[src/rtl/serial_mag_pkg.sv]
// Shared types and defaults for the serial magnitude comparator transmitter.
package serial_mag_pkg;

  // Default word width; legal range is 2..32.
  localparam int DEFAULT_WIDTH = 8;

  // Transfer sequencing: wait for a pair, shift it out, then latch the verdict.
  typedef enum logic [1:0] {
    IDLE    = 2'd0,
    SHIFT   = 2'd1,
    CAPTURE = 2'd2
  } tx_state_t;

endpackage

[src/rtl/piso_shift.sv]
// Parallel-in serial-out register: parallel load, left shift with zero fill,
// MSB presented as the serial bit.
module piso_shift
  import serial_mag_pkg::*;
#(
  parameter int WIDTH = DEFAULT_WIDTH
) (
  input  logic             clock,
  input  logic             reset,
  input  logic             load,
  input  logic             shift_en,
  input  logic [WIDTH-1:0] din,
  output logic             msb
);

  logic [WIDTH-1:0] sreg;

  // Load has priority over shift; zero fill empties the register by the end of a word.
  always_ff @(posedge clock or posedge reset) begin
    // NOTE: sequential state is updated with non-blocking assignments so every
    // flop samples pre-edge values, regardless of process ordering.
    if (reset) begin
      sreg <= '0;
    end else if (load) begin
      sreg <= din;
    end else if (shift_en) begin
      sreg <= {sreg[WIDTH-2:0], 1'b0};
    end
  end

  assign msb = sreg[WIDTH-1];

endmodule

[src/rtl/serial_mag_tx.sv]
// Transmitter/controller for the serial magnitude comparator: accepts a word
// pair, shifts both MSB-first, holds the comparator cleared between words and
// reports the captured gt/lt/eq verdict as a one-cycle pulse.
module serial_mag_tx
  import serial_mag_pkg::*;
#(
  parameter int WIDTH = DEFAULT_WIDTH
) (
  input  logic             clock,
  input  logic             reset,
  input  logic             in_valid,
  output logic             in_ready,
  input  logic [WIDTH-1:0] a_word,
  input  logic [WIDTH-1:0] b_word,
  output logic             a_ser,
  output logic             b_ser,
  output logic             frame,
  output logic             cmp_clear,
  input  logic             gt_in,
  input  logic             lt_in,
  input  logic             eq_in,
  output logic             result_valid,
  output logic             result_gt,
  output logic             result_lt,
  output logic             result_eq
);

  localparam int CW = (WIDTH > 1) ? $clog2(WIDTH) : 1;
  localparam logic [CW-1:0] CNT_LAST = CW'(WIDTH - 1);

  tx_state_t     state, state_nxt;
  logic [CW-1:0] cnt;
  logic          load, shift_en;
  logic          a_msb, b_msb;

  // Words are only sampled while idle; in_valid elsewhere is ignored.
  assign load     = (state == IDLE) && in_valid;
  assign shift_en = (state == SHIFT);

  piso_shift #(.WIDTH(WIDTH)) u_shift_a (
    .clock    (clock),
    .reset    (reset),
    .load     (load),
    .shift_en (shift_en),
    .din      (a_word),
    .msb      (a_msb)
  );

  piso_shift #(.WIDTH(WIDTH)) u_shift_b (
    .clock    (clock),
    .reset    (reset),
    .load     (load),
    .shift_en (shift_en),
    .din      (b_word),
    .msb      (b_msb)
  );

  // State register; reset returns to IDLE so cmp_clear rises with reset.
  always_ff @(posedge clock or posedge reset) begin
    if (reset) begin
      state <= IDLE;
    end else begin
      state <= state_nxt;
    end
  end

  // Next-state logic: IDLE -> SHIFT on handshake, SHIFT for WIDTH cycles, one CAPTURE cycle.
  always_comb begin
    // NOTE: a default assignment first keeps every path assigned, so no latch is inferred.
    state_nxt = state;
    unique case (state)
      IDLE:    if (in_valid) state_nxt = SHIFT;
      SHIFT:   if (cnt == '0) state_nxt = CAPTURE;
      CAPTURE: state_nxt = IDLE;
      default: state_nxt = IDLE;
    endcase
  end

  // Output decode from state and shift-register MSBs only; no input reaches an output.
  always_comb begin
    in_ready  = 1'b0;
    cmp_clear = 1'b0;
    frame     = 1'b0;
    unique case (state)
      IDLE: begin
        in_ready  = 1'b1;
        cmp_clear = 1'b1;
      end
      SHIFT:   frame = 1'b1;
      CAPTURE: ;
      default: begin
        in_ready  = 1'b1;
        cmp_clear = 1'b1;
      end
    endcase
    a_ser = a_msb & frame;
    b_ser = b_msb & frame;
  end

  // Bit counter: loaded with WIDTH-1, counts down through SHIFT and parks at zero.
  always_ff @(posedge clock or posedge reset) begin
    if (reset) begin
      cnt <= '0;
    end else if (load) begin
      cnt <= CNT_LAST;
    end else if (shift_en && (cnt != '0)) begin
      cnt <= cnt - 1'b1;
    end
  end

  // Verdict capture: latch comparator flags verbatim in CAPTURE and pulse result_valid.
  always_ff @(posedge clock or posedge reset) begin
    if (reset) begin
      result_valid <= 1'b0;
      result_gt    <= 1'b0;
      result_lt    <= 1'b0;
      result_eq    <= 1'b1;
    end else if (state == CAPTURE) begin
      result_valid <= 1'b1;
      result_gt    <= gt_in;
      result_lt    <= lt_in;
      result_eq    <= eq_in;
    end else begin
      result_valid <= 1'b0;
    end
  end

endmodule

[config.mk]
export PLATFORM = asap7
export DESIGN_NAME = serial_mag_tx
export DESIGN_NICKNAME = d
export VERILOG_FILES = /design/src/rtl/serial_mag_pkg.sv /design/src/rtl/piso_shift.sv /design/src/rtl/serial_mag_tx.sv
export SDC_FILE = /design/constraint.sdc
export NUM_CORES = 1
export LEC_CHECK = 0
export ABC_AREA = 1
export BUFFER_PORTS_ARGS = -buffer_cell BUFx2_ASAP7_75t_R
export CAP_MARGIN = 5
export CORE_UTILIZATION = 35
export CORNER = BC
export CTS_BUF_LIST = BUFx8_ASAP7_75t_R
export CTS_CLUSTER_SIZE = 40
export DETAILED_ROUTE_END_ITERATION = 10
export GPL_TIMING_DRIVEN = 0
export PLACE_DENSITY_LB_ADDON = 0.1
export REMOVE_ABC_BUFFERS = 1
export SKIP_LAST_GASP = 1
export SLEW_MARGIN = 30
export SYNTH_ARGS = -nofsm -noshare
export SYNTH_HDL_FRONTEND = slang
export SYNTH_SLANG_ARGS = --single-unit
[constraint.sdc]
# times in ps, capacitances in fF
create_clock -name clock -period 206 [get_ports clock]
set_clock_uncertainty 10 [all_clocks]
set_input_delay 30.9 -clock clock [delete_from_list [all_inputs] [get_ports clock]]
set_output_delay 30.9 -clock clock [all_outputs]
set_load 10 [all_outputs]
; ---- Word-level counts from Yosys, hierarchy flattened
; Cells that the tools add are included.
[totals]
ff_bits = 25
latchBits = 0
n_memories = 0
ramBits = 0
rom_bits = 0
wordCells = 36
[op_classes]
reduce_logical = 9
div_mod_pow = 0
eq_ne = 4
mul = 0
n_lt_le_gt_ge = 0
shifts = 0
mux = 12
addsub = 1
n_bitwise = 2
[op_table]
columns = op, count
row1 = 8-bit two-way mux, 4
row2 = 3-bit two-way mux, 2
row3 = 2-bit two-way mux, 2
row4 = 2-bit one-hot mux with 2 select lines, 1
row5 = 2-bit nonzero test, 2
row6 = 3-bit zero test, 1
row7 = 1-bit two-way mux, 3
row8 = 3-bit nonzero test, 1
row9 = 3-bit by 1-bit subtractor with 3-bit output (second input constant), 1
row10 = 1-bit bitwise AND, 2
row11 = 2-bit by 1-bit equality test with 1-bit output (second input constant), 1
row12 = 2-bit equality test (second input constant), 1
row13 = 1-bit logical AND, 2
row14 = 2-bit zero test, 1
row15 = 2-bit by 1-bit != test with 1-bit output (second input constant), 1
row16 = 2-bit != test (second input constant), 1
row17 = 2-bit AND reduction, 1
row18 = 2-bit OR reduction, 1

; ---- Longest topological paths before layout
; Gate-level depths: netlist of the first run.
[logic_depth]
word_depth = 4
depth_mapped = 7
mapped_depth_nobuf = 5

; ---- Hierarchy
; Synthesis of the first run repeated with hierarchy kept, for this count alone.
[hier_totals]
hier_cells = 162
hier_area_um2 = 22.045
[by_module_without_submodules]
columns = mod, cells_per_inst, instances, area_each_um2
row1 = piso_shift, 56, 2, 7.407
row2 = serial_mag_tx, 50, 1, 7.232

; ---- Worst setup path after synthesis of the first run
; No wires, ideal clock.
[synth_timing]
path_kind = register to output
start = reg state[1]
end = out in_ready
required_ps = 165.1
slack_ps = -21.3
stages_incl_launch_ff = 7
arrival_ps = 186.4
cell_sequence = DFFASRHQNx1 > BUFx6f > INVx1 > NOR2x1 > BUFx3 > NOR2x1 > BUFx2
[synth_via]
elab_chain_cells = 3
[synth_rtl]
columns = element, line_no
row1 = from (decl), serial_mag_tx.sv:31  ; tx_state_t state, state_nxt;
row2 = from (signal assigned), serial_mag_tx.sv:63  ; state <= state_nxt;
row3 = 2-bit by 1-bit equality test with 1-bit output or 2-bit equality test (tied branches), --
row4 = 2-bit OR reduction (no line) *, --
row5 = 1-bit two-way mux *, --
row6 = to (decl), serial_mag_tx.sv:12  ; output logic in_ready,
; Mark *: on every way between the ends. The rest lies on a longest branch, timed or not.

; ---- Worst setup path after layout of the first run
[layout_timing]
start = reg state[1]
end = out a_ser
[layout_via]
elab_chain_cells = 3
[layout_rtl]
columns = element, line_no
row1 = 2-bit by 1-bit equality test with 1-bit output, serial_mag_tx.sv:84  ; unique case (state)
row2 = 1-bit two-way mux, serial_mag_tx.sv:84
row3 = 1-bit bitwise AND, serial_mag_tx.sv:96  ; a_ser = a_msb & frame;
row4 = to (decl), serial_mag_tx.sv:15  ; output logic a_ser,
; Every way passes these cells.

==> results of run 1 <==
per-layer routing:
layer,track usage,vias to the layer above,routed length (um)
M1,-,563,-
M2,0.117,789,149
M3,0.115,67,195
M4,0.0195,17,34
M5,0.0199,0,16
M6,0,0,0
M7,0,-,0
through the flow:
stage / TNS [ps] / utilization / cells
2_1_floorplan: -415 / - / 160
3_3_place_gp: -144 / 0.442 / 244
3_5_place_dp: -193 / 0.442 / 244
4_1_cts: 0 / 0.494 / 275
5_1_grt: 0 / 0.494 / 275
6_report: 0 / 0.494 / 275
worst min-delay path, stage by stage:
cell and delay, ps:
BUFx2 11, NAND2x1 8, NAND3x1 7
cell type report:
type / count / area share
clock buffers: 3 / 0.0193
flip-flops and latches: 25 / 0.348
well taps: 54 / 0.0578
repair buffers: 56 / 0.159
tie cells: 25 / 0.0401
inverters: 27 / 0.0449
clock inverters: 1 / 0.00214
multi-input cells: 84 / 0.329
flip-flops by register name, summed over array words and instances, names as in the netlist:
| name | count |
|---|---|
| state | 2 |
| result_lt | 1 |
| cnt | 3 |
| result_gt | 1 |
| result_eq | 1 |
| result_valid | 1 |
| u_shift_b.sreg | 8 |
| u_shift_a.sreg | 8 |
cells in the final DEF (no fill, tap or decap), types with 2 or more instances in the layout:
master       Yosys  final
AO21x1           5      5
AOI21x1          2      2
AOI22x1          4      4
BUFx2            1     46
BUFx3            1      8
BUFx6f           5      2
BUFx8            0      3
DFFASRHQNx1     25     25
INVx1           26     26
NAND2x1         41     41
NAND3x1         12     12
NOR2x1           7      7
NOR2x2           1      2
OAI21x1          4      4
TIEHIx1          1     25
cell families (layout without fill, tap and decap cells):
kind of cell / after synthesis / in the layout / synth area share
compound gates: 18 / 18 / 0.103
xor+xnor: 1 / 1 / 0.00785
buf+inv: 34 / 87 / 0.103
simple gates: 64 / 65 / 0.320
flops: 25 / 25 / 0.464
other cells: 1 / 25 / 0.00214
path summary, 6_finish.rpt:
kind,endpoint,depth (start not counted),start
min in group asynchronous,u_shift_b.sreg[3]$_DFFE_PP0P_,2,reset
max,a_ser,4,state[1]$_DFFE_PP0P_
min reg2reg,u_shift_a.sreg[3]$_DFFE_PP0P_,3,u_shift_a.sreg[2]$_DFFE_PP0P_
max in group asynchronous,result_eq$_DFFE_PP1P_,2,reset
max reg2reg,u_shift_b.sreg[0]$_DFFE_PP0P_,4,state[0]$_DFFE_PP0P_
min,u_shift_b.sreg[5]$_DFFE_PP0P_,3,b_word[5]
power by group through the flow:
stage	registers, mW	clock network, mW	logic (mW)
finish	0.330	0.128	0.660
global route	0.334	0.133	0.687
CTS	0.330	0.130	0.663
detailed placement	0.343	0	0.588
global placement	0.341	0	0.582
floorplan	0.337	0	0.502
repair_timing:
item                                    CTS  global route
setup buffers                             8             0
endpoints found under the setup margin   24             0
hold buffers                             18             0
resized for setup                         6             0
endpoints found under the hold margin    18             0
==> results.ini, run 1 <==
[status]
status = finished, final reports clean

[routing]
drcViolationCount = 0
first_pass_iters = 3
vias = 1436
vias_per_cell = 5.22
wl_per_cell_um = 1.44
first_iter_violations = 42
routed_wirelength_um = 396
drtAntennaViolNets = 0

[floorplan]
coreArea_sq_um = 55.1
rows = 27
io_pins = 31
die_w_um = 9.64
initial_core_util = 0.371
die_h_um = 9.64
die_area_sq_um = 92.9

[setup_path]
crit_buf_inv = 2
critPathLaunchType = flip-flop
cp_slowest_cell = DFFASRHQNx1
ff2ff_setup_slack_ps = 17
cpLargestDelayFamily = buffers and inverters
critPathKind = reg -> out
cp.required_ps = 165
worstPathArrival_ps = 159
endpoint_kind = primary output
max_stage_delay_ps = 44
path_cells = BUFx3 > NAND2x1 > NOR2x1 > BUFx2
critPathMaxFanout = 5

[synthesis]
synth_area_leaders = DFFASRHQNx1, NAND2x1, NAND3x1, INVx1, BUFx6f
ys_types = 21
synth_seq_cells = 25
yosysWarnings = 1
synth.cell_area_sq_um = 20.4
synthFlopType = DFFASRHQNx1
postSynthCellCount = 143
synth_area_leader_cell = DFFASRHQNx1
synthMostInstantiatedCell = NAND2x1
synth_common_cells = NAND2x1, INVx1, DFFASRHQNx1
syn_area_per_cell_sq_um = 0.143
yosysSeqAreaShare = 0.464
yosysTopAreaCellShare = 0.464
synthArstFlopShare = 1.00

[placed_design]
gp_congestion = 0.488
dp_hpwl_um = 246
port_buffers = 30
pre_cts_ws_ps = -40.7
place_area_sq_um = 24.3

[timing]
worst_pin_slew_ps = 164
slew_viol_final = 0
fin_crit_ps = 200
hold_viol = 0
setup-violations-final = 0
maxClockFrequency_mhz = 5010
period_share = 0.969
hold_slack_ps = 0.569
relSlewSlack = 0.487
final.setup.worst_slack_ps = 6.33
rsz0062_at_grt = false

[cells_and_area]
nets = 244
final_cell_area_sq_um = 27.3
drive_gt1_frac = 0.308
multiInputGateArea_sq_um = 8.95
final-seq-area_sq_um = 9.48
fill_cells = 317
syn2layout_area_growth_pct = 33.4
antenna_cells = 0

[pwr]
finalPower_mw = 1.12
power.internal_mw = 0.589
combPwrFrac = 0.590
ir_worst_vdd_v = 0.00709
swShare = 0.473
power.density_nw_per_um2 = 41000
p_clk_frac = 0.115
switchingPower_mw = 0.528
p_leak_nw = 13.0
seq_power_share = 0.295

[worst_hold_path]
hold_class = in -> reg

[clock_tree]
cts_sinks = 25
htree_levels = 1
cts_tree = built
numCtsBuffers = 3
clock_latency_ps = 35
clk_path_buf_depth = 2
cts.clk_slew.worst_paths_ps = 14
ctsRootBufferMaster = BUFx8

[global_routing]
grt_first_pass_wirelength_um = 636
grt_usage = 0.0556
grt_max_degree = 26
overflow = 0
grt_pass1_vias = 1491

[job]
maxCapViolCount = 0

Note: power is estimated with default switching activity, not from simulation.
==> run 2, diff against run 1 <==
--- a/config.mk
+++ b/config.mk
@@ -14,8 +14,7 @@
 export CTS_CLUSTER_SIZE = 40
 export DETAILED_ROUTE_END_ITERATION = 10
 export GPL_TIMING_DRIVEN = 0
-export PLACE_DENSITY_LB_ADDON = 0.1
-export REMOVE_ABC_BUFFERS = 1
+export PLACE_DENSITY = 0.55
 export SKIP_LAST_GASP = 1
 export SLEW_MARGIN = 30
 export SYNTH_ARGS = -nofsm -noshare
==> run 2 against run 1 <==
Flip-flop and latch count is the same. Total power grew 2.4%. Count of clock-buffer cells in the layout stayed put. Sequential share of layout area decreased by 0.80 points. Cell area up 2.4%. Setup slack got worse by 3.1 ps. Hold slack improved by 5.7 ps. Sequential power up 1%.
==> results.ini, run 2 (same netlist as run 1, synthesis figures left out) <==
[status]
status = finished, final reports clean

[setup_path]
endpoint_kind = primary output
critPathKind = reg -> out
worstPathArrival_ps = 162  ; +3 ps
ff2ff_setup_slack_ps = 24  ; +7 ps
critPathMaxFanout = 3  ; -2
r2r_start = state[1]$_DFFE_PP0P_
critPathLaunchType = flip-flop
cp-startpoint = state[0]$_DFFE_PP0P_
cp.required_ps = 165  ; about the same

[cells_and_area]
top_regs = u_shift_a.sreg x8, u_shift_b.sreg x8, cnt x3
drive_gt1_frac = 0.324  ; +0.0168
post-route-util = 0.506  ; +0.0116
syn2layout_area_growth_pct = 36.5
layout_common_cells = BUFx2, NAND2x1, INVx1, DFFASRHQNx1, TIEHIx1
layout_commonest_cell = BUFx2
instances_no_fill = 279  ; +1.5%
nets = 248  ; +1.6%
antenna_cells = 0  ; unchanged
final_cell_area_sq_um = 27.9  ; +2.4%

[timing]
setup-violations-final = 0  ; unchanged
relSlewSlack = 0.502  ; +0.0149
maxClockFrequency_mhz = 4930  ; -1.6%
hold_viol = 0  ; unchanged
tns_ps = 0  ; unchanged
final.setup.worst_slack_ps = 3.18  ; -3.15 ps
slew_viol_final = 0  ; unchanged
rsz0062_at_grt = true
fin_crit_ps = 203  ; +3.15 ps
period_share = 0.985  ; +0.0153
hold_slack_ps = 6.31  ; +5.74 ps
worst_pin_slew_ps = 159  ; -4.77 ps

[worst_hold_path]
min-delay-start = a_word[3]
hold_class = in -> reg

[clock_tree]
cts_tree = built
clock_latency_ps = 35  ; about the same
cts_sinks = 25  ; unchanged
htree_levels = 1  ; unchanged
numCtsBuffers = 3  ; unchanged
ctsRootBufferMaster = BUFx8
clk_path_buf_depth = 2  ; unchanged
cts.clk_slew.worst_paths_ps = 15  ; about the same

[global_routing]
grt_usage = 0.0544  ; -0.00123
grt_max_degree = 26  ; unchanged
grt_first_pass_wirelength_um = 625  ; -1.7%
grt_pass1_vias = 1462  ; -1.9%
overflow = 0  ; unchanged

[routing]
vias = 1438  ; +0.14%
vias_per_cell = 5.15  ; -1.3%
drtAntennaViolNets = 0  ; unchanged
routed_wirelength_um = 374  ; -5.6%
wl_per_cell_um = 1.34  ; -6.9%
drcViolationCount = 0  ; unchanged
first_iter_violations = 17  ; -60%
first_pass_iters = 2  ; -1

[floorplan]
die_area_sq_um = 92.9  ; unchanged
die_w_um = 9.64  ; unchanged
die_h_um = 9.64  ; unchanged
coreArea_sq_um = 55.1  ; unchanged
initial_core_util = 0.371  ; unchanged
io_pins = 31  ; unchanged
rows = 27  ; unchanged

[placed_design]
pre_cts_ws_ps = 12.2  ; +52.9 ps
dp_hpwl_um = 274  ; +12%
dpl.cell_count = 251  ; +2.9%
gp_congestion = 0.484  ; -0.86%
place_area_sq_um = 25.3  ; +4.0%
port_buffers = 30  ; unchanged

[pwr]
finalPower_mw = 1.14  ; +2.4%
power.density_nw_per_um2 = 41000  ; about the same
p_leak_nw = 13.8  ; +6.2%
ir_worst_vdd_v = 0.00724  ; +2.1%

[job]
maxCapViolCount = 0  ; unchanged

run 2: power by group:
group          leakage, nW  switching, mW  internal, mW
clock                0.522         0.0641        0.0694
combinational         10.4          0.416         0.261
sequential            2.80         0.0513         0.283
total                 13.8          0.531         0.613
run 2: repair_timing:
item                                    in CTS  in global routing
setup buffers                                6                  0
hold endpoints to repair                    19                  0
hold buffers                                19                  0
endpoints found under the setup margin       3                  4
pin swaps                                    0                  1
resized for setup                            5                  1
run 2: path summary, 6_finish.rpt:
path	endpoint	depth (start not counted)
min in group asynchronous	result_gt$_DFFE_PP0P_	2
max reg2reg	u_shift_a.sreg[5]$_DFFE_PP0P_	7
max	in_ready	5
min	u_shift_a.sreg[3]$_DFFE_PP0P_	4
max in group asynchronous	result_eq$_DFFE_PP1P_	2
min reg2reg	u_shift_a.sreg[6]$_DFFE_PP0P_	3
run 2: cell type report:
class | count | area (sq um)
Tap cell | 54 | 1.57
Buffer | 6 | 0.816
Fill cell | 322 | 27.2
Timing Repair Buffer | 55 | 4.23
Clock inverter | 1 | 0.0875
Multi-Input combinational cell | 83 | 8.85
Inverter | 27 | 1.24
Clock buffer | 3 | 0.525
Tie cell | 25 | 1.09
Sequential cell | 25 | 9.48
run 2: worst max-delay path: stages, from the launching register on:
cell	delay (ps)
DFFASRHQNx1	55
NOR2x1	18
BUFx6f	17
NOR2x2	7
BUFx3	14
BUFx6f	15
run 2: layer usage:
metal | share of wire | GRT usage | vias up | wire, um
M1 | - | - | 570 | -
M4 | 0.088 | 0.0217 | 14 | 33
M5 | 0.040 | 0.0175 | 0 | 15
M2 | 0.39 | 0.117 | 787 | 145
M3 | 0.48 | 0.109 | 67 | 180
M6 | 0 | 0 | 0 | 0
M7 | 0 | 0 | - | 0
==> run 3, diff against run 2 <==
--- a/config.mk
+++ b/config.mk
@@ -5,16 +5,17 @@
 export SDC_FILE = /design/constraint.sdc
 export NUM_CORES = 1
 export LEC_CHECK = 0
-export ABC_AREA = 1
 export BUFFER_PORTS_ARGS = -buffer_cell BUFx2_ASAP7_75t_R
 export CAP_MARGIN = 5
+export CELL_PAD_IN_SITES_DETAIL_PLACEMENT = 1
+export CELL_PAD_IN_SITES_GLOBAL_PLACEMENT = 2
 export CORE_UTILIZATION = 35
 export CORNER = BC
 export CTS_BUF_LIST = BUFx8_ASAP7_75t_R
 export CTS_CLUSTER_SIZE = 40
 export DETAILED_ROUTE_END_ITERATION = 10
 export GPL_TIMING_DRIVEN = 0
-export PLACE_DENSITY = 0.55
+export PLACE_DENSITY = 0.77
 export SKIP_LAST_GASP = 1
 export SLEW_MARGIN = 30
 export SYNTH_ARGS = -nofsm -noshare
==> run 3 against run 2 <==
Sequential power is 7.8% higher. Highest routed layer unchanged. Global-route usage is 0.60 points higher. Clock power is 7% lower. Utilization shrank 2.6 points.
==> results.ini, run 3 <==
[status]
status = finished, final reports clean

[routing]
first_pass_iters = 4  ; +2
route.m3.wl_um = 198  ; +10%
vias_per_cell = 5.90  ; +14%
route.m4.wl_um = 22  ; -33%
routed_wirelength_um = 412  ; +10%
vias = 1462  ; +1.7%
wl_m2_um = 170  ; +17%
first_iter_violations = 43  ; +26
drtAntennaViolNets = 0  ; unchanged
drcViolationCount = 0  ; unchanged
wl_per_cell_um = 1.66  ; +24%

[worst_hold_path]
hold_class = in -> reg

[setup_path]
critPathMaxFanout = 4  ; +1
cp.required_ps = 165  ; about the same
critPathLaunchType = flip-flop
path_cells = BUFx6f > AND2x4 > NOR2x2 > BUFx3 > BUFx6f
endpoint_kind = primary output
worstPathArrival_ps = 164  ; +2 ps
critPathKind = reg -> out
max_stage_delay_ps = 55  ; about the same
cp_slowest_cell = DFFASRHQNx1
crit_top_cell = BUFx6f

[timing]
final.setup.worst_slack_ps = 1.55  ; -1.63 ps
maxClockFrequency_mhz = 4890  ; -0.80%
hold_viol = 0  ; unchanged
tns_ps = 0  ; unchanged
slew_viol_final = 0  ; unchanged
rsz0062_at_grt = true
period_share = 0.992  ; +0.00791
fin_crit_ps = 204  ; +1.63 ps
relSlewSlack = 0.494  ; -0.00748
worst_pin_slew_ps = 162  ; +2.39 ps
setup-violations-final = 0  ; unchanged

[synthesis]
synthMostInstantiatedCell = DFFASRHQNx1
synth_area_leaders = DFFASRHQNx1, AO22x1, INVx1, AND3x1, AO21x1
synth_common_cells = DFFASRHQNx1, INVx1, AND3x1, AO21x1, AO22x1
synth_area_leader_cell = DFFASRHQNx1
yosysTopAreaCellShare = 0.493  ; +0.0288
synth_seq_cells = 25  ; unchanged
synth.cell_area_sq_um = 19.2  ; -5.9%
synthArstFlopShare = 1.00  ; unchanged
syn_area_per_cell_sq_um = 0.151  ; +6.0%
yosysSeqAreaShare = 0.493  ; +0.0288
postSynthCellCount = 127  ; -11%
yosysWarnings = 1  ; unchanged
synthFlopType = DFFASRHQNx1
ys_types = 28  ; +33%

[placed_design]
place_area_sq_um = 24.1  ; -4.8%
pre_cts_ws_ps = 9.55  ; -2.62 ps
dpl.cell_count = 235  ; -6.4%
dp_hpwl_um = 297  ; +8.4%
port_buffers = 30  ; unchanged
gp_congestion = 0.514  ; +6.2%

[cells_and_area]
layout_commonest_cell = BUFx2
nets = 217  ; -13%
layout_common_cells = BUFx2, DFFASRHQNx1, TIEHIx1
syn2layout_area_growth_pct = 33.7
top_regs = u_shift_a.sreg x8, u_shift_b.sreg x8, cnt x3
antenna_cells = 0  ; unchanged
drive_gt1_frac = 0.356  ; +0.0312
fill_cells = 371  ; +15%
final_cell_area_sq_um = 25.7  ; -7.8%
instances_no_fill = 248  ; -11%

[global_routing]
grt_first_pass_wirelength_um = 682  ; +9.1%
grt_pass1_vias = 1463  ; +0.068%
grt_max_degree = 26  ; unchanged
overflow = 0  ; unchanged
grt_usage = 0.0604  ; +0.00604

[clock_tree]
clk_path_buf_depth = 2  ; unchanged
ctsRootBufferMaster = BUFx8
numCtsBuffers = 3  ; unchanged
cts.clk_slew.worst_paths_ps = 14  ; about the same
cts_tree = built
cts_sinks = 25  ; unchanged
clock_latency_ps = 35  ; about the same
holdBufCountCts = 0  ; -19
htree_levels = 1  ; unchanged

[floorplan]
io_pins = 31  ; unchanged
rows = 27  ; unchanged
initial_core_util = 0.359  ; -0.0114
die_area_sq_um = 88.6  ; -4.7%
die_w_um = 9.41  ; -2.4%
die_h_um = 9.41  ; -2.4%
coreArea_sq_um = 53.5  ; -2.9%

[pwr]
power.density_nw_per_um2 = 47900  ; +17%
p_leak_nw = 11.6  ; -15%
finalPower_mw = 1.23  ; +7.7%
ir_worst_vdd_v = 0.00834  ; +15%

[job]
maxCapViolCount = 0  ; unchanged

## run 3: worst paths after layout
check	from	endpoint	slack [ps]	depth (start not counted)
min in group asynchronous	reset	u_shift_a.sreg[0]$_DFFE_PP0P_	26	2
min reg2reg	u_shift_a.sreg[5]$_DFFE_PP0P_	u_shift_a.sreg[5]$_DFFE_PP0P_	29	1
min	b_word[5]	u_shift_b.sreg[5]$_DFFE_PP0P_	2	3
max reg2reg	state[0]$_DFFE_PP0P_	u_shift_b.sreg[6]$_DFFE_PP0P_	37	5
max in group asynchronous	reset	result_eq$_DFFE_PP1P_	104	2
max	state[0]$_DFFE_PP0P_	in_ready	2	5
## run 3: kinds of logic (layout without fill, tap and decap cells)
logic type,after synthesis,after routing,share of synthesized area
flip-flops,25,25,0.493
AO/OA/AOI/OAI,42,42,0.267
other,1,25,0.00227
AND/OR/NAND/NOR,25,25,0.122
buffers and inverters,34,77,0.116
## run 3: where the power goes
group          switching [mW]  internal, mW  leakage [nW]  total (mW)
registers              0.0628         0.297          2.84       0.360
clock network          0.0565        0.0675         0.473       0.124
logic                   0.419         0.329          8.32       0.748
## run 3: stage by stage
stage          hold slack, ps  utilization
6_report                 2.22        0.480
5_1_grt                  3.33        0.480
4_1_cts                  2.23        0.472
3_5_place_dp             28.7        0.450
3_3_place_gp             28.3        0.450
2_1_floorplan            26.8            -
## run 3: area by class of cell
type / count / area [sq um] / share of cell area
Buffer: 8 / 1.02 / 0.0397
Clock buffer: 3 / 0.525 / 0.0204
Clock inverter: 1 / 0.0437 / 0.00170
Inverter: 26 / 1.25 / 0.0488
Multi-Input combinational cell: 67 / 7.60 / 0.296
Sequential cell: 25 / 9.48 / 0.369
Tap cell: 54 / 1.57 / 0.0613
Tie cell: 25 / 1.09 / 0.0425
Timing Repair Buffer: 39 / 3.12 / 0.121
## run 3: critical path: cells and delay by family, from the launching register on
kind,cells,cell delay [ps]
buffers and inverters,3,48
and+or+nand+nor,2,23
DFF,1,55
## run 3: what timing repair did
action / CTS / global route
endpoints found under the setup margin: 5 / 2
setup buffers: 5 / 4
pin swaps: 1 / 2
resized for setup: 5 / 1
## run 3: layer usage
layer  part of all wire  GRT usage
M2                 0.41      0.137
M3                 0.48      0.121
M4                0.053     0.0140
M5                0.049     0.0209
M6                    0          0
M7                    0          0
